<file path="src/rtl/alu_pkg.sv">
// Shared opcode, saturation and FIFO-entry definitions for the ALU result capture path.
package alu_pkg;
  localparam logic [2:0] OP_NOT = 3'b000;
  localparam logic [2:0] OP_AND = 3'b001;
  localparam logic [2:0] OP_XOR = 3'b010;
  localparam logic [2:0] OP_OR  = 3'b011;
  localparam logic [2:0] OP_DEC = 3'b100;
  localparam logic [2:0] OP_ADD = 3'b101;
  localparam logic [2:0] OP_SUB = 3'b110;
  localparam logic [2:0] OP_INC = 3'b111;

  localparam logic [31:0] SAT_POS = 32'h7FFF_FFFF;
  localparam logic [31:0] SAT_NEG = 32'h8000_0000;

  localparam int ENTRY_W = 36;

  typedef struct packed {
    logic [2:0]  sel;
    logic        ovf;
    logic [31:0] f;
  } entry_t;

  // Only add and subtract can overflow in a meaningful way.
  function automatic logic qualify_ovf(input logic [2:0] sel, input logic ovf);
    return ovf && (sel == OP_ADD || sel == OP_SUB);
  endfunction
endpackage

</file>
<file path="src/rtl/alu_res_ram.sv">
// Register-array storage for the result FIFO: synchronous write, asynchronous read.
module alu_res_ram
  import alu_pkg::*;
#(
  parameter int DEPTH = 8,
  parameter int AW    = $clog2(DEPTH)
) (
  input  logic               clk,
  input  logic               we,
  input  logic [AW-1:0]      waddr,
  input  logic [ENTRY_W-1:0] wdata,
  input  logic [AW-1:0]      raddr,
  output logic [ENTRY_W-1:0] rdata
);
  logic [ENTRY_W-1:0] mem_q [DEPTH];

  for (genvar gi = 0; gi < DEPTH; gi++) begin : g_row
    always_ff @(posedge clk) begin
      if (we && waddr == AW'(gi)) begin
        mem_q[gi] <= wdata;
      end
    end
  end

  assign rdata = mem_q[raddr];
endmodule

</file>
<file path="src/rtl/alu_result_fifo.sv">
// ALU result capture FIFO with sticky/counted overflow and drop statistics.
// Define ALU_RESULT_SAT_EN to store saturated results for overflowing add/sub.
module alu_result_fifo
  import alu_pkg::*;
#(
  parameter int DEPTH  = 8,
  parameter int CNT_W  = 16,
  parameter int DROP_W = 8,
  localparam int AW    = $clog2(DEPTH),
  localparam int CW    = $clog2(DEPTH) + 1
) (
  input  logic              clk,
  input  logic              rst,
  input  logic              in_valid,
  input  logic [2:0]        in_sel,
  input  logic [31:0]       in_f,
  input  logic              in_ovf,
  output logic              out_valid,
  input  logic              out_ready,
  output logic [2:0]        out_sel,
  output logic [31:0]       out_f,
  output logic              out_ovf,
  output logic              full,
  output logic [CW-1:0]     count,
  output logic              ovf_sticky,
  input  logic              clr_sticky,
  output logic [CNT_W-1:0]  ovf_cnt,
  output logic [DROP_W-1:0] drop_cnt
);
  logic [AW-1:0]     wr_ptr_q, wr_ptr_d, rd_ptr_q, rd_ptr_d;
  logic [CW-1:0]     count_q, count_d;
  logic              sticky_q, sticky_d;
  logic [CNT_W-1:0]  ovf_cnt_q, ovf_cnt_d;
  logic [DROP_W-1:0] drop_cnt_q, drop_cnt_d;

  logic   push, pop, ovf_qual;
  entry_t wr_entry, rd_entry;

  assign full      = (count_q == CW'(DEPTH));
  assign out_valid = (count_q != '0);
  assign push      = in_valid && !full;
  assign pop       = out_valid && out_ready;
  assign ovf_qual  = qualify_ovf(in_sel, in_ovf);

  always_comb begin
    wr_entry.sel = in_sel;
    wr_entry.ovf = ovf_qual;
`ifdef ALU_RESULT_SAT_EN
    // A set sign bit after signed overflow means the true result was positive.
    wr_entry.f = ovf_qual ? (in_f[31] ? SAT_POS : SAT_NEG) : in_f;
`else
    wr_entry.f = in_f;
`endif
  end

  alu_res_ram #(.DEPTH(DEPTH)) u_ram (
    .clk   (clk),
    .we    (push),
    .waddr (wr_ptr_q),
    .wdata (wr_entry),
    .raddr (rd_ptr_q),
    .rdata (rd_entry)
  );

  always_comb begin
    wr_ptr_d   = push ? wr_ptr_q + AW'(1) : wr_ptr_q;
    rd_ptr_d   = pop ? rd_ptr_q + AW'(1) : rd_ptr_q;
    count_d    = count_q;
    if (push && !pop) count_d = count_q + CW'(1);
    else if (!push && pop) count_d = count_q - CW'(1);
    // Set beats clear when both happen together.
    sticky_d   = (push && ovf_qual) ? 1'b1 : (clr_sticky ? 1'b0 : sticky_q);
    ovf_cnt_d  = ovf_cnt_q;
    if (push && ovf_qual && ovf_cnt_q != '1) ovf_cnt_d = ovf_cnt_q + CNT_W'(1);
    drop_cnt_d = drop_cnt_q;
    if (in_valid && full && drop_cnt_q != '1) drop_cnt_d = drop_cnt_q + DROP_W'(1);
  end

  always_ff @(posedge clk) begin
    if (rst) begin
      wr_ptr_q   <= '0;
      rd_ptr_q   <= '0;
      count_q    <= '0;
      sticky_q   <= 1'b0;
      ovf_cnt_q  <= '0;
      drop_cnt_q <= '0;
    end else begin
      wr_ptr_q   <= wr_ptr_d;
      rd_ptr_q   <= rd_ptr_d;
      count_q    <= count_d;
      sticky_q   <= sticky_d;
      ovf_cnt_q  <= ovf_cnt_d;
      drop_cnt_q <= drop_cnt_d;
    end
  end

  assign count      = count_q;
  assign ovf_sticky = sticky_q;
  assign ovf_cnt    = ovf_cnt_q;
  assign drop_cnt   = drop_cnt_q;
  assign out_sel    = out_valid ? rd_entry.sel : 3'b000;
  assign out_ovf    = out_valid ? rd_entry.ovf : 1'b0;
  assign out_f      = out_valid ? rd_entry.f : 32'h0;
endmodule

</file>
<file path="config.mk">
export PLATFORM = ihp-sg13g2
export DESIGN_NAME = alu_result_fifo
export DESIGN_NICKNAME = d
export VERILOG_FILES = /design/src/rtl/alu_pkg.sv /design/src/rtl/alu_res_ram.sv /design/src/rtl/alu_result_fifo.sv
export SDC_FILE = /design/constraint.sdc
export NUM_CORES = 1
export LEC_CHECK = 0
export ABC_AREA = 1
export BUFFER_PORTS_ARGS = -buffer_cell sg13g2_buf_2
export CAP_MARGIN = 20
export CORE_ASPECT_RATIO = 0.7
export CORE_MARGIN = 20
export CORE_UTILIZATION = 55
export CTS_BUF_LIST = sg13g2_buf_4 sg13g2_buf_8
export DETAILED_ROUTE_END_ITERATION = 7
export PLACE_DENSITY = 0.8
export SETUP_SLACK_MARGIN = 0.2
export SLEW_MARGIN = 20
export SYNTH_ARGS = -nofsm -noshare
export SYNTH_HDL_FRONTEND = slang
export SYNTH_SLANG_ARGS = --single-unit
export TNS_END_PERCENT = 10
</file>
<file path="constraint.sdc">
create_clock -name clk -period 1.8 [get_ports clk]
set_clock_uncertainty 0.2 [all_clocks]
set_input_delay 0.36 -clock clk [delete_from_list [all_inputs] [get_ports clk]]
set_output_delay 0.36 -clock clk [all_outputs]
set_load 0.03 [all_outputs]
</file>
<file path="ihp-sg13g2_excerpts/config.mk">
# From ihp-sg13g2/config.mk (excerpt)
# A value set with ?= is a default, which the design's own settings replace.
export DONT_USE_CELLS += \
sg13g2_lgcp_1 \
sg13g2_sighold \
sg13g2_slgcp_1 \
sg13g2_dfrbp_2
export CORE_MARGIN ?= 17.5
export PLACE_DENSITY ?= 0.65
export MIN_ROUTING_LAYER    ?= Metal2
export MAX_ROUTING_LAYER    ?= Metal5
</file>
<file path="ihp-sg13g2_excerpts/tech.lef">
# From ihp-sg13g2/lef/sg13g2_tech.lef (excerpt)
LAYER Metal2
  TYPE ROUTING ;
  DIRECTION VERTICAL ;
  PITCH 0.48 ;
  WIDTH 0.20 ;
END Metal2
LAYER Metal3
  TYPE ROUTING ;
  DIRECTION HORIZONTAL ;
  PITCH 0.42 ;
  WIDTH 0.20 ;
END Metal3
LAYER Metal4
  TYPE ROUTING ;
  DIRECTION VERTICAL ;
  PITCH 0.48 ;
  WIDTH 0.20 ;
END Metal4
LAYER Metal5
  TYPE ROUTING ;
  DIRECTION HORIZONTAL ;
  PITCH 0.42 ;
  WIDTH 0.20 ;
END Metal5
# From ihp-sg13g2/lef/sg13g2_stdcell.lef (excerpt)
SITE CoreSite
  CLASS CORE ;
  SIZE 0.48 BY 3.78 ;
END CoreSite
</file>
<file path="ihp-sg13g2_excerpts/setRC.tcl">
# From ihp-sg13g2/setRC.tcl (excerpt)
# Resistance in kohm and capacitance in pF, per um of wire. Final timing uses extracted values instead.
set_layer_rc -layer Metal2 -resistance 2.53519E-03 -capacitance 1.69121E-04
set_layer_rc -layer Metal3 -resistance 1.54329E-03 -capacitance 1.82832E-04
set_layer_rc -layer Metal4 -resistance 6.31424E-04 -capacitance 1.66454E-04
set_layer_rc -layer Metal5 -resistance 6.84051E-04 -capacitance 8.57431E-05
set_wire_rc -signal -resistance 2.07259E-03 -capacitance 1.73072E-04
set_wire_rc -clock -resistance 2.48603E-03 -capacitance 1.44812E-04
</file>
<file path="ihp-sg13g2_excerpts/cells.lib">
/* An excerpt, not the whole library; the values are those that the flow read. It holds, for a
   selection of cell families, the type with the most instances after synthesis of run 1. Some cells
   of the worst setup path after synthesis of run 1 are included. Some of that path's arcs have
   their delay table, with only the index points near the path's slews and loads. Everything else is
   left out. */
/* ihp-sg13g2/lib/sg13g2_stdcell_typ_1p20V_25C.lib */
library (sg13g2_stdcell_typ_1p20V_25C) {
  delay_model : table_lookup;
  capacitive_load_unit (1,pf);
  leakage_power_unit : "1pW";
  time_unit : "1ns";
  voltage_unit : "1V";
  nom_temperature : 25;
  nom_voltage : 1.2;
  operating_conditions (sg13g2_stdcell_typ_1p20V_25C) {
    process : 1;
    temperature : 25;
    voltage : 1.2;
  }
  lu_table_template (TIMING_DELAY_7x7ds1) {
    variable_1 : input_net_transition;
    variable_2 : total_output_net_capacitance;
  }
  cell (sg13g2_a21oi_1) {
    area : 9.072;
    cell_leakage_power : 114.477;
    pin (Y) {
      direction : "output";
      function : "!((A1*A2)+B1)";
    }
    pin (A1) {
      direction : "input";
      capacitance : 0.00301392;
    }
    pin (A2) {
      direction : "input";
      capacitance : 0.00304949;
    }
    pin (B1) {
      direction : "input";
      capacitance : 0.00287829;
    }
  }
  cell (sg13g2_a21oi_2) {
    area : 14.5152;
    pin (Y) {
      direction : "output";
      function : "!((A1*A2)+B1)";
      timing () {
        related_pin : "A1";
        timing_sense : negative_unate;
        timing_type : combinational;
        cell_rise (TIMING_DELAY_7x7ds1) {
          index_1 ("0.0186, 0.0966");
          index_2 ("0.001, 0.0468, 0.078");
          values ( \
            "0.0426892, 0.17852, 0.269002", \
            "0.0672979, 0.210893, 0.301835" \
          );
        }
      }
    }
    pin (A1) {
      direction : "input";
      capacitance : 0.00581304;
    }
    pin (A2) {
      direction : "input";
      capacitance : 0.00608028;
    }
    pin (B1) {
      direction : "input";
      capacitance : 0.00564011;
    }
  }
  cell (sg13g2_buf_4) {
    area : 14.5152;
    pin (X) {
      direction : "output";
      function : "A";
      timing () {
        related_pin : "A";
        timing_sense : positive_unate;
        timing_type : combinational;
        cell_fall (TIMING_DELAY_7x7ds1) {
          index_1 ("0.0186, 0.0966");
          index_2 ("0.001, 0.0936, 0.156");
          values ( \
            "0.0624446, 0.126646, 0.162059", \
            "0.0998451, 0.165055, 0.200625" \
          );
        }
      }
    }
    pin (A) {
      direction : "input";
      capacitance : 0.00370215;
    }
  }
  cell (sg13g2_dfrbpq_1) {
    area : 48.9888;
    cell_leakage_power : 510.516;
    pin (Q) {
      direction : "output";
      function : "IQ";
      timing () {
        related_pin : "CLK";
        timing_sense : non_unate;
        timing_type : rising_edge;
        cell_rise (TIMING_DELAY_7x7ds1) {
          index_1 ("0.0186, 0.0966");
          index_2 ("0.039, 0.0648");
          values ( \
            "0.264872, 0.336742", \
            "0.303134, 0.374646" \
          );
        }
      }
    }
    pin (CLK) {
      direction : "input";
      capacitance : 0.00276968;
    }
    pin (D) {
      direction : "input";
      capacitance : 0.00141962;
    }
    pin (RESET_B) {
      direction : "input";
      capacitance : 0.00508666;
    }
    ff (IQ,IQN) {
      clear : "RESET_B'";
      clocked_on : "CLK";
      next_state : "D";
    }
  }
  cell (sg13g2_nand2_2) {
    area : 10.8864;
    pin (Y) {
      direction : "output";
      function : "!(A*B)";
      timing () {
        related_pin : "A";
        timing_sense : negative_unate;
        timing_type : combinational;
        cell_rise (TIMING_DELAY_7x7ds1) {
          index_1 ("0.0186, 0.0966, 0.174");
          index_2 ("0.001, 0.0468");
          values ( \
            "0.0204448, 0.0866931", \
            "0.0389719, 0.129352", \
            "0.0479238, 0.162963" \
          );
        }
      }
      timing () {
        related_pin : "B";
        timing_sense : negative_unate;
        timing_type : combinational;
        cell_fall (TIMING_DELAY_7x7ds1) {
          index_1 ("0.174, 0.3294, 0.6408");
          index_2 ("0.001, 0.0468");
          values ( \
            "0.0707263, 0.201703", \
            "0.0874377, 0.253501", \
            "0.109149, 0.33448" \
          );
        }
      }
    }
    pin (A) {
      direction : "input";
      capacitance : 0.00559162;
    }
    pin (B) {
      direction : "input";
      capacitance : 0.00571313;
    }
  }
  cell (sg13g2_nand4_1) {
    area : 10.8864;
    pin (Y) {
      direction : "output";
      function : "!(A*B*C*D)";
      timing () {
        related_pin : "A";
        timing_sense : negative_unate;
        timing_type : combinational;
        cell_fall (TIMING_DELAY_7x7ds1) {
          index_1 ("0.0966, 0.174");
          index_2 ("0.001, 0.0234, 0.039");
          values ( \
            "0.0832838, 0.269501, 0.392465", \
            "0.101703, 0.302745, 0.426483" \
          );
        }
      }
    }
    pin (A) {
      direction : "input";
      capacitance : 0.00287103;
    }
    pin (B) {
      direction : "input";
      capacitance : 0.00301034;
    }
    pin (C) {
      direction : "input";
      capacitance : 0.00302907;
    }
    pin (D) {
      direction : "input";
      capacitance : 0.00299934;
    }
  }
  cell (sg13g2_nor2_1) {
    area : 7.2576;
    cell_leakage_power : 82.9235;
    pin (Y) {
      direction : "output";
      function : "!(A+B)";
    }
    pin (A) {
      direction : "input";
      capacitance : 0.00304068;
    }
    pin (B) {
      direction : "input";
      capacitance : 0.00291906;
    }
  }
  cell (sg13g2_nor3_2) {
    area : 16.3296;
    pin (Y) {
      direction : "output";
      function : "!(A+B+C)";
      timing () {
        related_pin : "C";
        timing_sense : negative_unate;
        timing_type : combinational;
        cell_rise (TIMING_DELAY_7x7ds1) {
          index_1 ("0.0186, 0.0966, 0.174, 0.3294, 0.6408");
          index_2 ("0.001, 0.0468");
          values ( \
            "0.0462979, 0.253526", \
            "0.0695274, 0.282839", \
            "0.0837911, 0.313448", \
            "0.103388, 0.372808", \
            "0.131708, 0.469908" \
          );
        }
      }
    }
    pin (A) {
      direction : "input";
      capacitance : 0.00575969;
    }
    pin (B) {
      direction : "input";
      capacitance : 0.0057518;
    }
    pin (C) {
      direction : "input";
      capacitance : 0.00557185;
    }
  }
  cell (sg13g2_o21ai_1) {
    area : 9.072;
    cell_leakage_power : 126.64;
    pin (Y) {
      direction : "output";
      function : "!((A1+A2)*B1)";
    }
    pin (A1) {
      direction : "input";
      capacitance : 0.00337155;
    }
    pin (A2) {
      direction : "input";
      capacitance : 0.0033406;
    }
    pin (B1) {
      direction : "input";
      capacitance : 0.00320963;
    }
  }
}
</file>
# The excerpt's cells in the synthesized netlist of run 1
# synth_cells_by_type
cell_type,count,total_area_um2
a21oi_1,333,3021.0
dfrbpq_1,326,15970.3
nor2_1,290,2104.7
o21ai_1,227,2059.3
nand4_1,4,43.5
nor3_2,3,49.0
nand2_2,2,21.8
a21oi_2,1,14.5
buf_4,1,14.5
other types (18),562,4672.5
total,1749,27971.2

# Cell delays on the worst setup path before layout of run 1
# No wires, ideal clock.
# synth_path_start
kind,register -> register
launch_clk_at_ns,0.0000
# synth_arcs
cell_type,pins,edges,in_slew_ns,load_cap_pF,cell_delay_ns
dfrbpq_1,CLK to Q,rise to rise,0.0000,0.0468,0.2776
nand2_2,B to Y,rise to fall,0.1969,0.0136,0.1107
nor3_2,C to Y,fall to rise,0.0789,0.0132,0.1208
nand4_1,A to Y,rise to fall,0.1251,0.0136,0.1981
nor3_2,C to Y,fall to rise,0.1975,0.0161,0.1646
nand4_1,A to Y,rise to fall,0.1576,0.0133,0.2066
nor3_2,C to Y,fall to rise,0.1962,0.0123,0.1446
nand3_1,A to Y,rise to fall,0.1356,0.0036,0.0955
buf_4,A to X,fall to fall,0.0737,0.0224,0.1039
nand2_2,A to Y,fall to rise,0.0337,0.0405,0.0852
nand2_1,A to Y,rise to fall,0.0954,0.0059,0.0770
a21oi_2,A1 to Y,fall to rise,0.0637,0.0014,0.0582
# synth_capture
arrival_ns,1.6426
required_time_ns,1.4755
path_slack_ns,-0.1670

==> results_dict.tcl, run 1 <==
set metrics [dict create \
    critical_path_class "reg2out" \
    startpoint_type "flop" \
    drv_cap 0 \
    ys_seq_elements 326 \
    fin_nets 2427 \
    clockBufferDepth 3 \
    nWellTaps 0 \
    synth_area_per_cell_sq_um 16.0 \
    rsz0062_at_grt "true" \
    cts_buffers 50 \
    mostFrequentLayoutCells "326 x tiehi, 316 x dfrbpq_1, 284 x a21oi_1" \
    core_sq_um 49900 \
    grt_pass1_wl_um 88600 \
    first_iter_violations 761 \
    chipHeight_um 229 \
    power_w 0.0221 \
    maxSlewHeadroom 0.912 \
    hold_path_end "u_ram.mem_q[3][3]" \
    final_cells 2392 \
    placed_cells 2304 \
    min_from "in_f[3]" \
    timing.rr.start "ovf_cnt[1]" \
    drc 0 \
    final_common_cell "tiehi" \
    cp_max_fo 8 \
    drv_fanout 0 \
    dr.pass1.iters 5 \
    status "finished, violations left" \
    synth_cells 1749 \
    fin_crit_sh 1.07 \
    gp_congestion 0.498 \
    grt-ovfl-total 0 \
    postLayoutCoreUtil 0.738 \
    r2r.worst_path.cells 12 \
    p_leak_nw 1110 \
    dp_hpwl_um 42000 \
    filler_cell_count 2081 \
    wl_per_cell_um 24.2 \
    power_density_nw_per_um2 601 \
    cp.required_ns 1.24 \
    n_antenna_cell 0 \
    drv_slew 0 \
    fmax_mhz 519 \
    min_path_cells 3 \
    start_util 0.561 \
    netlist_area_sq_um 28000 \
    ys.warnings.count 1 \
    yosysSeqAreaShare 0.571 \
    critPathMaxStageDelay_ns 0.22 \
    rr_endpoint "ovf_cnt[2]" \
    die_x_um 310 \
    holdCritPathClass "in2reg" \
    critPathCaptureType "output pin" \
    clk_latency_ns 0.30 \
    ioPinCount 108 \
    portBuffers 107 \
    cts.clk_slew.worst_paths_ns 0.03 \
    grt_usage 0.103 \
    postRouteAntennaNets 0 \
    grt_max_degree 9 \
    worst_pin_slew_ns 0.219 \
    crit_slowest_cell "dfrbpq_2" \
    die_area_sq_um 70800 \
    grt_pass1_vias 13742 \
    drive_gt1_frac 0.186 \
    synthDistinctLibCells 27 \
    area_delta_synth_final_pct 31.6 \
    finalSetupTns_ns -2.77 \
    vias 13552 \
    cp.arrival_ns 1.37 \
    vdd_drop_max_uv 9870 \
    drt_wl_total_um 57800 \
    cts.sinks 326 \
    rows 49 \
    final_hold_viol_count 0 \
    fin_ws_ns -0.128 \
    cts-htree-levels 3 \
    antenna_found_initial 0 \
    finalSetupViolations 49 \
    rrSetupSlack_ns -0.05 \
    routed_via_density 5.67 \
    cts_tree "built" \
    cts_root_buf "buf_8" \
    violations "setup timing" \
    path_cells "inv_4 -> buf_16 -> buf_16 -> buf_16 -> o21ai_1 -> o21ai_1 -> o21ai_1 -> a21oi_2 -> buf_8" \
    min_period_ns 1.93 \
]
## worst max path at each step
| stage | slack [ns] | endpoint | cells after the start |
|---|---|---|---|
| after floorplan | -0.11 | ovf_cnt[12] | 11 |
| after global routing | -0.24 | out_f[3] | 9 |
| after detailed placement | -0.14 | u_ram.mem_q[6][0] | 11 |
| after CTS | -0.14 | out_f[3] | 10 |
| final | -0.13 | out_f[3] | 9 |
| after global placement | 0.03 | ovf_cnt[8] | 12 |
## repair_timing
item | CTS | global route
hold endpoints to repair | 0 | 1
endpoints found under the setup margin | 231 | 266
hold buffers | 0 | 1
pin swaps | 21 | 67
gates resized for setup | 175 | 172
setup buffers | 11 | 18
## Yosys cell counts
master      n  area [sq um]
buf_2       1          9.07
a21oi_1   333          3020
a21oi_2     1          14.5
nor3_2      3          49.0
xnor2_1    14           203
inv_2       1          7.26
nor2_2      9          98.0
nand3_1    18           163
nor3_1     16           145
a22oi_1    37           401
nand2_1   110           798
a221oi_1    1          14.5
o21ai_1   227          2060
nand4_1     4          43.5
nor2_1    290          2100
dfrbpq_1  326         16000
inv_8       1          18.1
nand2_2     2          21.8
inv_1     143           778
buf_4       1          14.5
tiehi       1          7.26
and2_1      1          9.07
nand2b_1   39           354
buf_8       2          47.2
buf_1     123           893
nor2b_1    10          90.7
mux2_1     35           635
## stage by stage
step           hold slack (ns)  worst slack, ns  instance area [sq um]
3_3_place_gp            0.0887           0.0282                  32800
5_1_grt                0.00103           -0.239                  36800
4_1_cts                0.00291           -0.136                  35400
2_1_floorplan           0.0793           -0.113                  30400
3_5_place_dp            0.0936           -0.140                  32800
6_report                0.0395           -0.128                  36800
## sequential cells by signal, indices dropped and copies added, names as in the netlist, named ones only
name / flops
drop_cnt: 8
ovf_sticky: 1
u_ram.mem_q: 288
ovf_cnt: 16
count: 4
wr_ptr_q: 3
rd_ptr_q: 3
## cell type report
type	count	area [sq um]	area share
Clock buffer	57	1340	0.0365
Clock inverter	1	7.26	0.000197
Inverter	145	822	0.0223
Multi-Input combinational cell	1150	10600	0.288
Sequential cell	326	16000	0.434
Tie cell	326	2370	0.0642
Timing Repair Buffer	387	5690	0.155
## report_power, final
group          internal, W  switching, W
Sequential          0.0123      0.000534
Combinational      0.00231       0.00288
Clock              0.00233       0.00183
Total               0.0169       0.00524
## cells by family after synthesis
logic type,synth area share
simple gates,0.139
other cells,0.000259
mux,0.0227
compound gates,0.197
xor+xnor,0.00727
flops,0.571
buf+inv,0.0632
## worst max-delay path: cells and delay by family (launching register included)
family	cells	cell delay (ns)
compound gates	4	0.43
flops	1	0.22
buf+inv	5	0.41
## per-layer routing
metal	global-route usage	wire [um]	part of all wire
Metal5	0	3	0.000052
Metal4	0.00194	1790	0.031
Metal3	0.171	25000	0.43
Metal2	0.246	31000	0.54
Power figures use the tool's default switching activity.
==> inputs of run 2 (changes only) <==
--- a/config.mk
+++ b/config.mk
@@ -5,13 +5,13 @@
 export SDC_FILE = /design/constraint.sdc
 export NUM_CORES = 1
 export LEC_CHECK = 0
-export ABC_AREA = 1
+export ABC_AREA = 0
 export BUFFER_PORTS_ARGS = -buffer_cell sg13g2_buf_2
 export CAP_MARGIN = 20
 export CORE_ASPECT_RATIO = 0.7
 export CORE_MARGIN = 20
 export CORE_UTILIZATION = 55
-export CTS_BUF_LIST = sg13g2_buf_4 sg13g2_buf_8
+export CTS_BUF_LIST = sg13g2_buf_8
 export DETAILED_ROUTE_END_ITERATION = 7
 export PLACE_DENSITY = 0.8
 export SETUP_SLACK_MARGIN = 0.2
==> run 2 against run 1 <==
  * The run still ends with setup timing unresolved
  * First-iteration DRC count decreased by 39%
  * Global-route usage decreased by 1.5 points
  * Routed wire length down 17%
  * Sequential power down 5%
  * Fmax rose by 4.5%
  * Via count decreased by 32%
  * Highest routed layer unchanged
==> results_dict.tcl, run 2 <==
set metrics [dict create \
    status "finished, violations left" \
    violations "setup timing" \
    drv_slew 0 \
    cp_max_fo 7 \
    worst_pin_slew_ns 0.338 \
    path_buf_inv 4 \
    synth_area_per_cell_sq_um 25.6 \
    routed-wl-metal4_um 1020 \
    grt_pass1_wl_um 72900 \
    place_area_sq_um 31100 \
    synth_top_cells_by_count "326 x dfrbpq_1, 285 x mux2_1, 72 x mux4_1" \
    drv_fanout 0 \
    die_area_sq_um 70500 \
    synthDistinctLibCells 35 \
    ys.warnings.count 1 \
    synth_most_common_cell "dfrbpq_1" \
    n_antenna_cell 0 \
    design_area_sq_um 34500 \
    startpoint_type "flop" \
    critPathMaxStageDelay_ns 0.24 \
    rrSetupSlack_ns 0.19 \
    power_w 0.0200 \
    cts_tree "built" \
    p_int_w 0.0162 \
    wirelength_metal2_um 25300 \
    area_delta_synth_final_pct 24.0 \
    p_sw_w 0.00385 \
    synth_cells 1087 \
    min_period_ns 1.84 \
    grt-ovfl-total 0 \
    cts.sinks 326 \
    portBuffers 107 \
    timing.rr.start "count[1]" \
    finalSetupViolations 22 \
    rows 49 \
    synth_area_leaders "dfrbpq_1 57%, mux2_1 19%, mux4_1 9.9%" \
    vdd_drop_max_uv 7960 \
    largest_register_ffs 288 \
    vias 9265 \
    p_comb_frac 0.186 \
    fin_ws_ns -0.0443 \
    critPathCaptureType "output pin" \
    crit_family "buffers and inverters" \
    r2r.worst_path.cells 7 \
    mostFrequentLayoutCells "326 x tiehi, 315 x dfrbpq_1, 285 x mux2_1" \
    clkPwrFrac 0.206 \
    dr.pass1.iters 5 \
    cp.required_ns 1.24 \
    yosysTopAreaCellShare 0.574 \
    rsz0062_at_grt "true" \
    gp_congestion 0.490 \
    core_sq_um 49700 \
    top_layer_used "Metal5" \
    drv_cap 0 \
    final_hold_viol_count 0 \
    nWellTaps 0 \
    crit_slowest_cell "dfrbpq_2" \
    p_leak_nw 1250 \
    netlist_area_sq_um 27800 \
    wl_per_cell_um 29.8 \
    ioPinCount 108 \
    drive_gt1_frac 0.208 \
    fmax_mhz 542 \
    routed_via_density 5.77 \
    cts.clk_slew.worst_paths_ns 0.03 \
    grt_usage 0.0877 \
    synth_top_flop_cell "dfrbpq_1" \
    yosysSeqAreaShare 0.574 \
    cts_buffers 50 \
    drt_wl_total_um 47800 \
    p_seq_frac 0.608 \
    rr_endpoint "ovf_cnt[14]" \
    maxSlewHeadroom 0.865 \
    clk_latency_ns 0.30 \
    start_util 0.560 \
    cts-htree-levels 3 \
    postLayoutCoreUtil 0.694 \
    power_density_nw_per_um2 580 \
    crit_path_frequent_cell "buf_16" \
    cts_root_buf "buf_8" \
    min_path_cells 2 \
    min_from "rst" \
    path_cells "buf_16 -> buf_16 -> buf_4 -> mux4_1 -> nand2b_1 -> a21oi_2 -> buf_8" \
    antenna_found_initial 0 \
    fin_nets 1641 \
    dp_hpwl_um 34800 \
    grt_max_degree 9 \
    placed_cells 1529 \
    ys_seq_elements 326 \
    final_cells 1606 \
    clockBufferDepth 3 \
    cp.arrival_ns 1.28 \
    drc 0 \
    wl_metal3_um 21500 \
    postRouteAntennaNets 0 \
    holdCritPathClass "in2reg" \
    fin_crit_sh 1.02 \
    first_iter_violations 464 \
    grt_pass1_vias 10285 \
    p_sw_frac 0.192 \
    hold_path_end "ovf_cnt[0]" \
    regMostFlops "u_ram.mem_q" \
    yosysTopAreaCell "dfrbpq_1" \
    final_common_cell "tiehi" \
    critical_path_class "reg2out" \
    die_x_um 309 \
    chipHeight_um 228 \
]
==> run 2: layout make-up <==
| cell class | instances | area, sq um |
|---|---|---|
| sequential | 326 | 16000 |
| tie | 326 | 2370 |
| clock buffer | 57 | 1340 |
| multi-input combinational | 635 | 10800 |
| fill | 1997 | 15200 |
| timing repair buffer | 249 | 3880 |
| inverter | 12 | 78.0 |
| clock inverter | 1 | 7.26 |
==> run 2: layer usage <==
metal / track usage / up-vias
Metal3: 0.148 / 153
Metal4: 0.000733 / 10
Metal5: 0 / -
Metal2: 0.208 / 4159
Metal1: - / 4943
==> run 2: per-stage QoR <==
step / setup WS [ns] / hold WS [ns] / setup TNS (ns)
3_3_place_gp: 0.0600 / 0.0737 / 0
3_5_place_dp: -0.0429 / 0.0794 / -0.688
4_1_cts: -0.0946 / 0.00678 / -1.59
5_1_grt: -0.165 / -0.00251 / -4.10
2_1_floorplan: 0.182 / 0.0622 / 0
6_report: -0.0443 / 0.0270 / -0.412
==> run 2: what timing repair did <==
| item | CTS | global route |
|---|---|---|
| gates cloned | 0 | 0 |
| setup endpoints to repair | 175 | 279 |
| pin swaps | 23 | 26 |
| gates resized for setup | 141 | 119 |
| hold buffers | 0 | 0 |
| setup buffers | 10 | 9 |
==> run 2: logic make-up (layout without fill, tap and decap cells) <==
logic type	after synthesis	after routing	synth area share
other	1	326	0.000261
buffers and inverters	125	319	0.0470
multiplexers	357	357	0.284
flip-flops	326	326	0.574
AO/OA/AOI/OAI	70	70	0.0237
XOR/XNOR	21	21	0.0110
AND/OR/NAND/NOR	187	187	0.0596
==> run 2: worst max-delay path by stage <==
| stage | to | cells after the start |
|---|---|---|
| 3_5_place_dp | u_ram.mem_q[0][10] | 7 |
| 3_3_place_gp | u_ram.mem_q[2][22] | 7 |
| 4_1_cts | out_f[29] | 7 |
| 5_1_grt | out_f[11] | 6 |
| 2_1_floorplan | out_f[29] | 5 |
| 6_report | out_f[31] | 7 |
==> run 2: power by group through the flow <==
stage	clock [W]	combinational, W	sequential, W
detailed placement	0	0.00291	0.0123
finish	0.00412	0.00373	0.0122
global route	0.00443	0.00400	0.0123
floorplan	0	0.00221	0.0120
CTS	0.00417	0.00341	0.0122
global placement	0	0.00285	0.0122
==> inputs of run 3 (changes only) <==
--- a/config.mk
+++ b/config.mk
@@ -13,7 +13,7 @@
 export CORE_UTILIZATION = 55
 export CTS_BUF_LIST = sg13g2_buf_8
 export DETAILED_ROUTE_END_ITERATION = 7
-export PLACE_DENSITY = 0.8
+export PLACE_DENSITY = 0.76
 export SETUP_SLACK_MARGIN = 0.2
 export SLEW_MARGIN = 20
 export SYNTH_ARGS = -nofsm -noshare
==> constraint.sdc (replaced) <==
create_clock -name clk -period 2.1 [get_ports clk]
set_clock_uncertainty 0.2 [all_clocks]
set_input_delay 0.42 -clock clk [delete_from_list [all_inputs] [get_ports clk]]
set_output_delay 0.42 -clock clk [all_outputs]
set_load 0.03 [all_outputs]
==> run 3 against run 2 <==
  * Worst hold slack better by 0.049 ns
  * Critical path depth is the same
  * Non-clock buffer count increased by 2
  * The flow now finishes without violations
  * Register-to-register slack improved by 0.16 ns
  * Clock power is 14% lower
  * Largest cell class unchanged
  * Global-route usage fell by 0.069 points
  * Utilization down 2.0 points
  * Final cell count rose by 0.12%
  * Sequential power shrank 15%
  * Setup slack better by 0.27 ns
  * Largest power group unchanged
  * Routed wire length is 0.86% lower
==> results_dict.tcl, run 3 (synthesized netlist as in run 2, its figures left out) <==
set metrics [dict create \
    regMostFlops "u_ram.mem_q" \
    routed_via_density 5.72 \
    critPathCaptureType "output pin" \
    first_iter_violations 393 \
    clk_latency_ns 0.29 \
    final_common_cell "tiehi" \
    cts.clk_slew.worst_paths_ns 0.03 \
    drive_gt1_frac 0.172 \
    portBuffers 107 \
    mostFrequentLayoutCells "326 x tiehi, 323 x dfrbpq_1, 285 x mux2_1" \
    antenna_found_initial 0 \
    fmax_mhz 535 \
    multi_input_area_sq_um 10700 \
    chipHeight_um 228 \
    fin_crit_sh 0.891 \
    die_x_um 309 \
    min_period_ns 1.87 \
    cts.sinks 326 \
    drv_slew 0 \
    dr.pass1.iters 4 \
    ioPinCount 108 \
    cts_buffers 50 \
    crit_family "buffers and inverters" \
    area_delta_synth_final_pct 20.4 \
    wl_metal3_um 21800 \
    cts-htree-levels 3 \
    postLayoutCoreUtil 0.674 \
    grt_pass1_wl_um 72400 \
    postRouteAntennaNets 0 \
    grt_max_degree 9 \
    nWellTaps 0 \
    finalSetupTns_ns 0 \
    grt_usage 0.0870 \
    dp_hpwl_um 34800 \
    power_w 0.0168 \
    power_density_nw_per_um2 503 \
    start_util 0.560 \
    clockBufferDepth 3 \
    drt_wl_total_um 47400 \
    fin_nets 1643 \
    cts_tree "built" \
    final_hold_viol_count 0 \
    finalSetupViolations 0 \
    maxSlewHeadroom 0.828 \
    n_antenna_cell 0 \
    grt-ovfl-total 0 \
    drv_fanout 0 \
    crit_path_frequent_cell "buf_8" \
    fin_ws_ns 0.230 \
    cts_root_buf "buf_8" \
    wirelength_metal2_um 25200 \
    vdd_drop_max_uv 12500 \
    startpoint_type "flop" \
    critPathMaxStageDelay_ns 0.20 \
    die_area_sq_um 70500 \
    routed-wl-metal4_um 392 \
    cp.arrival_ns 1.25 \
    status "completed" \
    vias 9199 \
    cts-hold-fix-buffers 0 \
    cp.required_ns 1.48 \
    rows 49 \
    core_sq_um 49700 \
    drv_cap 0 \
    drc 0 \
    filler_cell_count 2178 \
    path_cells "buf_16 -> buf_8 -> buf_2 -> mux4_1 -> nand2_1 -> a21oi_2 -> buf_8" \
    design_area_sq_um 33500 \
    grt_pass1_vias 10123 \
    gp_congestion 0.492 \
    rsz0062_at_grt "true" \
    dp_slack_ns 0.235 \
    crit_slowest_cell "dfrbpq_2" \
    critical_path_class "reg2out" \
    p_leak_nw 1260 \
    largest_register_ffs 288 \
    place_area_sq_um 31000 \
    path_buf_inv 4 \
    cp_max_fo 7 \
    seqCellArea_sq_um 16000 \
    wl_per_cell_um 29.5 \
    holdCritPathClass "in2reg" \
    worst_pin_slew_ns 0.432 \
]
run 3: cell count changes in the layout (fill, tap and decap cells not counted), moves of 3 or more:
cell / before / now
nand2_1: 43 / 49
dfrbpq_1: 315 / 323
buf_4: 17 / 14
buf_16: 16 / 12
a21oi_2: 33 / 22
buf_8: 128 / 85
buf_1: 46 / 71
nand2_2: 12 / 6
dfrbpq_2: 11 / 3
buf_2: 99 / 126
nor4_1: 0 / 7
nor4_2: 9 / 2
a21oi_1: 18 / 29
run 3: power by group:
| group | total (W) | switching, W | internal, W |
|---|---|---|---|
| clock | 0.00356 | 0.00156 | 0.00200 |
| combinational | 0.00286 | 0.00124 | 0.00162 |
| sequential | 0.0104 | 0.000444 | 0.00999 |
| total | 0.0168 | 0.00324 | 0.0136 |
run 3: per-stage QoR:
step	hold slack (ns)	instances
after global placement	0.0755	1524
after detailed placement	0.0800	1524
final	0.0757	1608
after CTS	0.0482	1591
after global routing	0.0533	1608
after floorplan	0.0622	1412
run 3: area by class of cell:
cell class / count / share of cell area
clock buffers: 57 / 0.0401
repair buffers: 251 / 0.0915
clock inverters: 1 / 0.000217
tie cells: 326 / 0.0706
multi-input cells: 635 / 0.319
flip-flops and latches: 326 / 0.477
inverters: 12 / 0.00195
run 3: path summary, 6_finish.rpt:
kind / from / end / slack [ns] / cells past startpoint
worst max-delay path: flop / out_f[23] / 0.23 / 7
worst min-delay path: rst / ovf_cnt[2] / 0.08 / 2
worst max register to register: count[2] / u_ram.mem_q[2][20] / 0.35 / 7
worst min register to register: u_ram.mem_q[3][32] / u_ram.mem_q[3][32] / 0.09 / 2
run 3: what timing repair did:
action,4_1_cts,5_1_grt
pin swaps,3,10
gates cloned,0,0
setup buffers,9,17
setup endpoints to repair,36,95
resized for setup,67,53
run 3: per-layer routing:
| layer | track usage | part of all wire |
|---|---|---|
| Metal5 | 0 | 0 |
| Metal4 | 0 | 0.0083 |
| Metal3 | 0.150 | 0.46 |
| Metal2 | 0.203 | 0.53 |
